===== config.mk =====
export PLATFORM = ihp-sg13g2
export DESIGN_NAME = stack_unit
export DESIGN_NICKNAME = d
export VERILOG_FILES = /design/src/rtl/stack_unit.sv
export SDC_FILE = /design/constraint.sdc
export NUM_CORES = 2
export LEC_CHECK = 0
export ABC_AREA = 1
export BUFFER_PORTS_ARGS = -buffer_cell sg13g2_buf_2
export CAP_MARGIN = 20
export CORE_AREA = 24 24 727 730
export CTS_BUF_LIST = sg13g2_buf_4
export DETAILED_ROUTE_END_ITERATION = 6
export DIE_AREA = 0 0 751 754
export GPL_TIMING_DRIVEN = 0
export HOLD_SLACK_MARGIN = 0.02
export PLACE_DENSITY = 0.55
export RECOVER_POWER = 25
export SYNTH_ARGS = -nofsm -noshare
export SYNTH_HDL_FRONTEND = slang
export SYNTH_SLANG_ARGS = --single-unit
export TNS_END_PERCENT = 30

===== constraint.sdc =====
create_clock -name clk -period 2.6 [get_ports clk]
set_input_delay 0.39 -clock clk [delete_from_list [all_inputs] [get_ports clk]]
set_output_delay 0.39 -clock clk [all_outputs]
set_load 0.01 [all_outputs]

===== src/rtl/stack_unit.sv =====
// -----------------------------------------------------------------------------
// stack_unit
//
// Hardware call/data stack that owns a private stack RAM and the stack
// pointer. It executes PUSH/POP/CALL/RET requests from decode/execute and
// continuously drives sp_out into the register file's R31 (Write_From_Stack)
// input. POP and RET data return on dedicated outputs with one-cycle valid
// pulses.
//
// Parameters:
//   DEPTH     - number of 32-bit stack entries (power of two, >= 2)
//   ADDR_W    - log2(DEPTH)
//   STACK_TOP - byte address reported on sp_out when the stack is empty
//
// Ports:
//   clk        in   single clock, all state changes on its rising edge
//   reset      in   asynchronous active-high reset
//   op_valid   in   request present
//   op         in   3'b000 NOP, 001 PUSH, 010 POP, 011 CALL, 100 RET (else NOP)
//   push_data  in   word pushed by PUSH
//   ret_pc     in   return address pushed by CALL
//   op_ready   out  request can be accepted this cycle
//   pop_data   out  word returned by POP (valid with pop_valid)
//   pop_valid  out  one-cycle pulse
//   ret_addr   out  address returned by RET (valid with ret_valid)
//   ret_valid  out  one-cycle pulse
//   sp_out     out  STACK_TOP - 4*count
//   count      out  entries currently on the stack
//   full       out  count == DEPTH
//   empty      out  count == 0
//   overflow   out  sticky: PUSH/CALL attempted while full
//   underflow  out  sticky: POP/RET attempted while empty
// -----------------------------------------------------------------------------
module stack_unit #(
    parameter int          DEPTH     = 64,
    parameter int          ADDR_W    = 6,
    parameter logic [31:0] STACK_TOP = 32'd1024
) (
    input  logic                clk,
    input  logic                reset,
    input  logic                op_valid,
    input  logic [2:0]          op,
    input  logic signed [31:0]  push_data,
    input  logic [31:0]         ret_pc,
    output logic                op_ready,
    output logic signed [31:0]  pop_data,
    output logic                pop_valid,
    output logic [31:0]         ret_addr,
    output logic                ret_valid,
    output logic [31:0]         sp_out,
    output logic [ADDR_W:0]     count,
    output logic                full,
    output logic                empty,
    output logic                overflow,
    output logic                underflow
);

    localparam logic [2:0] OP_PUSH = 3'b001;
    localparam logic [2:0] OP_POP  = 3'b010;
    localparam logic [2:0] OP_CALL = 3'b011;
    localparam logic [2:0] OP_RET  = 3'b100;

    localparam logic [ADDR_W:0] CNT_ONE  = (ADDR_W+1)'(1);
    localparam logic [ADDR_W:0] CNT_FULL = (ADDR_W+1)'(DEPTH);

    typedef enum logic {
        ST_IDLE = 1'b0,
        ST_READ = 1'b1
    } state_t;

    // -------------------------------------------------------------------------
    // State registers and their next-state values
    // -------------------------------------------------------------------------
    state_t             state_q,     state_d;
    logic [ADDR_W:0]    count_q,     count_d;
    logic               rd_ret_q,    rd_ret_d;     // pending read is a RET
    logic [31:0]        pop_data_q,  pop_data_d;
    logic [31:0]        ret_addr_q,  ret_addr_d;
    logic               pop_valid_q, pop_valid_d;
    logic               ret_valid_q, ret_valid_d;
    logic               overflow_q,  overflow_d;
    logic               underflow_q, underflow_d;

    // -------------------------------------------------------------------------
    // Stack RAM: one write port, one registered read port, no reset so it
    // maps onto block RAM.
    // -------------------------------------------------------------------------
    logic [31:0]        mem [DEPTH];
    logic               mem_we;
    logic               mem_re;
    logic [ADDR_W-1:0]  mem_waddr;
    logic [ADDR_W-1:0]  mem_raddr;
    logic [31:0]        mem_wdata;
    logic [31:0]        mem_rdata_q;

    logic               full_w;
    logic               empty_w;

    assign full_w  = (count_q == CNT_FULL);
    assign empty_w = (count_q == '0);

    // Writes land at the current count; the top-of-stack read address is
    // count-1, sampled on the accepting edge so the data is ready for the
    // READ cycle. A write and a read are never requested on the same edge.
    assign mem_waddr = count_q[ADDR_W-1:0];
    assign mem_raddr = ADDR_W'(count_q - CNT_ONE);
    assign mem_wdata = (op == OP_CALL) ? ret_pc : push_data;

    always_ff @(posedge clk) begin
        if (mem_we) begin
            mem[mem_waddr] <= mem_wdata;
        end
        if (mem_re) begin
            mem_rdata_q <= mem[mem_raddr];
        end
    end

    // -------------------------------------------------------------------------
    // FSM state register and datapath registers
    // -------------------------------------------------------------------------
    always_ff @(posedge clk or posedge reset) begin
        if (reset) begin
            state_q     <= ST_IDLE;
            count_q     <= '0;
            rd_ret_q    <= 1'b0;
            pop_data_q  <= '0;
            ret_addr_q  <= '0;
            pop_valid_q <= 1'b0;
            ret_valid_q <= 1'b0;
            overflow_q  <= 1'b0;
            underflow_q <= 1'b0;
        end else begin
            state_q     <= state_d;
            count_q     <= count_d;
            rd_ret_q    <= rd_ret_d;
            pop_data_q  <= pop_data_d;
            ret_addr_q  <= ret_addr_d;
            pop_valid_q <= pop_valid_d;
            ret_valid_q <= ret_valid_d;
            overflow_q  <= overflow_d;
            underflow_q <= underflow_d;
        end
    end

    // -------------------------------------------------------------------------
    // FSM next-state and control
    // -------------------------------------------------------------------------
    always_comb begin
        state_d     = state_q;
        count_d     = count_q;
        rd_ret_d    = rd_ret_q;
        pop_data_d  = pop_data_q;
        ret_addr_d  = ret_addr_q;
        pop_valid_d = 1'b0;
        ret_valid_d = 1'b0;
        overflow_d  = overflow_q;
        underflow_d = underflow_q;
        mem_we      = 1'b0;
        mem_re      = 1'b0;
        op_ready    = 1'b0;

        case (state_q)
            ST_IDLE: begin
                op_ready = 1'b1;
                if (op_valid) begin
                    case (op)
                        OP_PUSH, OP_CALL: begin
                            if (full_w) begin
                                overflow_d = 1'b1;
                            end else begin
                                mem_we  = 1'b1;
                                count_d = count_q + CNT_ONE;
                            end
                        end
                        OP_POP, OP_RET: begin
                            if (empty_w) begin
                                underflow_d = 1'b1;
                            end else begin
                                mem_re   = 1'b1;
                                count_d  = count_q - CNT_ONE;
                                rd_ret_d = (op == OP_RET);
                                state_d  = ST_READ;
                            end
                        end
                        default: ;  // NOP and illegal codes change nothing
                    endcase
                end
            end

            ST_READ: begin
                // RAM output is valid now; steer it to the matching port and
                // leave the other data output untouched.
                state_d = ST_IDLE;
                if (rd_ret_q) begin
                    ret_addr_d  = mem_rdata_q;
                    ret_valid_d = 1'b1;
                end else begin
                    pop_data_d  = mem_rdata_q;
                    pop_valid_d = 1'b1;
                end
            end

            default: state_d = ST_IDLE;
        endcase
    end

    // -------------------------------------------------------------------------
    // Outputs. sp_out/full/empty depend on count only (modulo-2^32 arithmetic).
    // -------------------------------------------------------------------------
    assign pop_data  = pop_data_q;
    assign pop_valid = pop_valid_q;
    assign ret_addr  = ret_addr_q;
    assign ret_valid = ret_valid_q;
    assign count     = count_q;
    assign full      = full_w;
    assign empty     = empty_w;
    assign overflow  = overflow_q;
    assign underflow = underflow_q;
    assign sp_out    = STACK_TOP - (32'(count_q) << 2);

endmodule


* Yosys cells after proc, flatten, opt, wreduce, memory -nomap -nowiden
Memory sizes are Yosys's and may differ from the RTL's. A register that Yosys moved wholly into a read port is not among the register bits.
Index checks and enable logic that the tools add are counted.
** Cells by class
- Add/subtract/negate cells :: 3
- Multipliers :: 0
- Div/mod/pow operators :: 0
- $lt $le $gt $ge :: 0
- Equality and inequality tests :: 7
- Shift operators :: 0
- Multiplexer cells :: 20
- Bitwise operators :: 3
- Reduce and logical (&&, ||, !) cells :: 10
** Operator list (count)
- 2-to-1 mux 32 bit :: 1
- 2-to-1 mux 1 bit :: 15
- 2-to-1 mux 7 bit :: 2
- one-hot mux 7 bit (2 select lines) :: 1
- AND reduction 4 bit :: 3
- subtractor 11 x 9 -> 12 bit (first input constant) :: 1
- adder 7 x 1 -> 7 bit (second input constant) :: 1
- == test 7 bit (second input constant) :: 1
- logical NOT 7 bit :: 1
- subtractor 7 x 1 -> 7 bit (second input constant) :: 1
- == test 3 x 2 -> 1 bit (second input constant) :: 2
- AND reduction 5 bit :: 1
- != test 2 bit (second input constant) :: 2
- AND reduction 2 bit :: 2
- OR reduction 2 bit :: 2
- == test 3 x 1 -> 1 bit (second input constant) :: 1
- == test 3 bit (second input constant) :: 1
- NOT 1 bit :: 3
- one-hot mux 1 bit (2 select lines) :: 1
- nonzero test 2 bit :: 1
** Storage, ports and cells
- Bits in registers :: 77
- Bits in latches :: 0
- Bits in writable memories :: 2048
- Memory bits (read-only) :: 0
- Input port bits :: 70
- Output and inout bits :: 110
- Word-level logic and storage cells :: 53
- Memories kept :: 1
** Memories
- mem :: words 64, width 32, rd ports 1, clocked after Yosys merged registers in 1, wr ports 1, RTL line 88 : logic [31:0] mem [DEPTH];

* Longest topological paths before layout
- Depth in word-level cells :: 7
- Mapped depth :: 18

* Least setup slack after synthesis
Ideal clock, no wire load.
- Kind :: reg-to-reg
- Start point :: register count_q[0] (netlist: count[0])
- End point :: memory mem[58][20]
- Library setup time :: 128 ps
- Arrival time :: 1419 ps
- Required time :: 2472 ps
- Slack :: 1053 ps
- Stages on the path, launching flop included :: 17
- Path buffers :: 6
- Path through :: dfrbpq_1 buf_8 nor2_2 buf_8 nand2_2 nor2_2 inv_2 nor2_2 nand3b_1 buf_8 nor2_2 buf_8 nand2_2 buf_16 buf_16 nand2_2 o21ai_1
** Between the ends
- Longest elaborated chain between the ends :: 7
** Ends and longest elaborated chain
- from (decl) :: RTL line 75 : logic [ADDR_W:0] count_q, count_d;
- from (signal assigned) :: RTL line 134 : count_q <= count_d;
- == test 7 bit :: RTL line 99 : assign full_w = (count_q == CNT_FULL);
- net full :: RTL line 52 : output logic full,
- 2-to-1 mux 1 bit :: RTL line 168 : if (full_w) begin
- 2-to-1 mux 1 bit :: RTL line 166 : case (op)
- 2-to-1 mux 1 bit :: RTL line 165 : if (op_valid) begin
- 2-to-1 mux 1 bit :: RTL line 162 : case (state_q)
- 2-to-1 mux 1 bit :: RTL line 110 : if (mem_we) begin
- 2-to-1 mux 1 bit (not written as such) :: RTL line 111 : mem[mem_waddr] <= mem_wdata;
- to (decl) :: RTL line 88
The timed path passes the listed nets, and every way through them passes these cells.

* Worst setup path after layout
- Start point :: register count_q[2] (netlist: count[2])
- End point :: register mem_rdata_q[11], read port of mem
** Between the ends
- Longest elaborated chain between the ends :: 5
- Elaborated cells between the ends (all ways) :: 6
- Those cells by class :: add/sub: 1; mux: 4; reduce/logical: 1
** Ends and longest elaborated chain
- logical NOT 7 bit :: RTL line 100 : assign empty_w = (count_q == '0);
- 2-to-1 mux 1 bit :: RTL line 176 : if (empty_w) begin
- 2-to-1 mux 1 bit :: RTL line 166
- 2-to-1 mux 1 bit :: RTL line 165
- 2-to-1 mux 1 bit :: RTL line 162
- to (decl) :: RTL line 94 : logic [31:0] mem_rdata_q;
Several ways; a longest one is shown, not always the timed one.
A chain may end at the register's enable or synchronous reset.

==> flow_metrics.py <==
metrics = {
    "outcome": {
        "run_status": "finished with violations",
        "violations": "fanout limit, setup timing",
    },
    "sta": {
        "drv_slew": 0,
        "max_freq_mhz": 349,
        "worstMarginPinSlew_ns": 0.787,
        "drv_fanout": 22,
        "period_share_pct": 110,
        "rsz0062_at_grt": "true",
        "fin_tns_setup_ns": -7.40,
        "setup_ws_ns": -0.265,
        "period_minus_slack_ns": 2.87,
        "setup-violations-final": 91,
        "finalHoldViolCount": 0,
        "clock_skew_ns": 0.0574,
        "slew_headroom_pct": 68.6,
    },
    "setup_path": {
        "crit_path_start_kind": "flip-flop",
        "end_kind": "flip-flop",
        "cp.required_ns": 3.29,
        "arrival_ns": 3.56,
        "criticalPathCategory": "reg2reg",
        "path_max_fanout": 8,
    },
    "cells_and_area": {
        "fillCellCount": 29600,
        "fin_util_pct": 48.3,
        "layout-drive-gt1-share_pct": 17.7,
        "multi_input_area_um2": 72800,
        "register_area_um2": 106000,
        "synthToLayoutAreaGrowth_pct": 21.4,
        "fin_nets": 16400,
        "final_cell_area_um2": 239000,
    },
    "synth": {
        "ys.flop_type": "dfrbpq_1",
        "synth_cells": 12400,
        "synth_cell_types": 27,
        "synth_seq_cells": 2157,
        "syn_area_per_cell_um2": 15.9,
        "syn_area_um2": 197000,
        "seq_area_frac_synth_pct": 53.7,
        "yosys_warnings": 1,
    },
    "detailed_routing": {
        "route.detailed.drc": 0,
        "antenna_left": 0,
        "drt_first_iter_violations": 16300,
        "vias": 112000,
        "detail_route.wl_per_cell_um": 58.3,
        "drt-pass1-iter-count": 6,
        "via_per_inst": 6.73,
        "wirelength_um": 974000,
    },
    "grt": {
        "grt_max_degree": 9,
        "grt_util_all_layers_pct": 21.2,
        "grt_pass1_wl_um": 1200000,
        "busiest_layer": "Metal2",
        "metal3_usage_pct": 34.8,
        "use_metal2_pct": 41.2,
        "grt_pass1_vias": 98800,
        "antenna_found_initial": 83,
        "grt.overflow.total": 0,
        "grtUsagemetal4_pct": 7.29,
    },
    "clocking": {
        "ctsHtreeMaxLevel": 6,
        "clk_pin_slew_worst_paths_ns": 0.05,
        "cts_buffer_depth": 4,
        "cts_sinks": 2157,
        "cts_buffers": 477,
        "cts_tree": "built",
        "cts_root_buffer": "buf_4",
        "clkLatencyLatePin_ns": 0.85,
    },
    "floorplanning": {
        "coreArea_um2": 494000,
        "taps": 0,
        "die_x_um": 751,
        "num_io_pins": 180,
        "num_rows": 186,
        "start_util_pct": 39.8,
        "dieHeight_um": 754,
        "die_area_um2": 566000,
    },
    "pwr": {
        "cellPowerDensity_nw_per_um2": 543,
        "finalPower_mw": 130,
        "ir_drop_mv": 46.5,
        "p_leak_nw": 17100,
    },
    "place": {
        "place_ws_ns": -2.20,
        "portBuffers": 156,
        "hpwl_um": 791000,
        "gp_congestion": 0.658,
        "placedInstanceArea_um2": 222000,
    },
    "job": {
        "drv_cap": 0,
    },
    "min_path": {
        "hold_class": "in2reg",
    },
}
## where the power goes
group / switching (mW) / internal, mW / total [mW]
Clock: 9.68 / 7.64 / 17.3
Sequential: 2.54 / 53.1 / 55.6
Combinational: 42.5 / 14.2 / 56.7
## registers in the layout, indices dropped and copies added (netlist names)
register and flops:
ret_addr 32, overflow 1, underflow 1, mem 2048
state_q 1, pop_valid 1, pop_data 32, rd_ret_q 1
ret_valid 1, mem_rdata_q 32, count 7
## routing by layer
metal   part of all wire [%]  wire length (µm)
Metal3                    44            427000
Metal5                   4.5             43800
Metal4                    16            159000
Metal2                    35            345000
## path summary, 6_finish.rpt
path                                       start                        end  slack [ns]  cells past startpoint
max                         count[2]$_DFFE_PP0P_  mem_rdata_q[11]$_DFFE_PP_       -0.27                     18
min                                 push_data[5]        mem[4][5]$_DFFE_PP_        0.13                      6
max reg2reg                 count[2]$_DFFE_PP0P_  mem_rdata_q[11]$_DFFE_PP_       -0.27                     18
min reg2reg                mem[35][18]$_DFFE_PP_      mem[35][18]$_DFFE_PP_        0.29                      2
max in group asynchronous                  reset   ret_addr[18]$_DFFE_PP0P_        1.47                      7
min in group asynchronous                  reset   ret_addr[27]$_DFFE_PP0P_        0.51                      5
## cells in the mapped netlist, types with 7 or more instances
| master | number | area share (%) |
|---|---|---|
| nor2b_1 | 12 | 0.055 |
| nor2_2 | 10 | 0.055 |
| inv_1 | 335 | 0.93 |
| buf_4 | 198 | 1.5 |
| inv_2 | 7 | 0.026 |
| nand2b_1 | 137 | 0.63 |
| buf_2 | 373 | 1.7 |
| nor2_1 | 671 | 2.5 |
| o21ai_1 | 2153 | 9.9 |
| nand2_1 | 3814 | 14 |
| buf_1 | 346 | 1.3 |
| nand2_2 | 653 | 3.6 |
| nand3_1 | 734 | 3.4 |
| buf_16 | 92 | 2.1 |
| a21oi_1 | 351 | 1.6 |
| and2_1 | 13 | 0.060 |
| buf_8 | 172 | 2.1 |
| dfrbpq_1 | 2157 | 54 |
| xnor2_1 | 8 | 0.059 |
| a22oi_1 | 33 | 0.18 |
| nor3_1 | 87 | 0.40 |
## stage by stage
step                      cells  hold WS [ns]
final                     16700         0.133
after global routing      16700        0.0228
after CTS                 16600        0.0214
after detailed placement  15700         0.276
after global placement    14600         0.274
after floorplan           14500         0.267
## cell families after synthesis
group	Yosys count	share of synthesized area, %
and+or+nand+nor	6132	24.8
AOI/OAI and AO/OA	2540	11.8
other	2	0.00738
buffers and inverters	1525	9.61
DFF	2157	53.7
muxes	5	0.0461
xor gates and xnor gates	8	0.0591
## cell type report
class / count / share of cell area [%]
Inverter: 344 / 0.801
Clock inverter: 246 / 0.592
Clock buffer: 521 / 3.17
Buffer: 1172 / 7.57
Antenna cell: 89 / 0.203
Sequential cell: 2157 / 44.3
Timing Repair Buffer: 1396 / 6.51
Tie cell: 2103 / 6.39
Multi-Input combinational cell: 8685 / 30.5
## timing repair
item | in CTS | in global routing
hold buffers | 50 | 21
setup endpoints to repair | 2008 | 935
setup buffers | 48 | 50
endpoints found under the hold margin | 71 | 40
pin swaps | 125 | 142
gates cloned | 0 | 0
gates resized for setup | 802 | 370
## cell usage in the layout (no fill, tap or decap), types with 3 or more instances in the layout
cell type,instances
nor3_2,35
dfrbpq_2,5
tielo,23
dfrbpq_1,2152
nand3_1,734
antennanp,89
nor2_2,44
dlygate4sd3_1,71
buf_4,867
buf_8,301
nor2_1,637
a22oi_1,33
o21ai_1,2153
nand2b_2,15
and2_1,13
nor2b_1,12
buf_1,953
inv_1,547
tiehi,2080
mux2_1,5
nand2_1,3732
nor3_1,52
buf_2,751
nand2_2,735
a21o_1,3
buf_16,146
inv_4,7
inv_2,35
nand2b_1,122
a21oi_1,348
xnor2_1,8
a21oi_2,3
## critical path: stages, from the launching register on
cell	delay, ns
dfrbpq_2	0.21
buf_1	0.10
buf_4	0.16
buf_8	0.16
nand2_2	0.13
nand2_2	0.06
buf_8	0.09
buf_4	0.10
buf_8	0.08
buf_8	0.08
buf_4	0.14
buf_4	0.21
a21oi_1	0.11
nand2b_1	0.05
nand3_1	0.55
nand3_1	0.17
nand2_2	0.21
nand2_2	0.06
nand2_1	0.04
No activity file was read; power rests on OpenSTA's default activity.
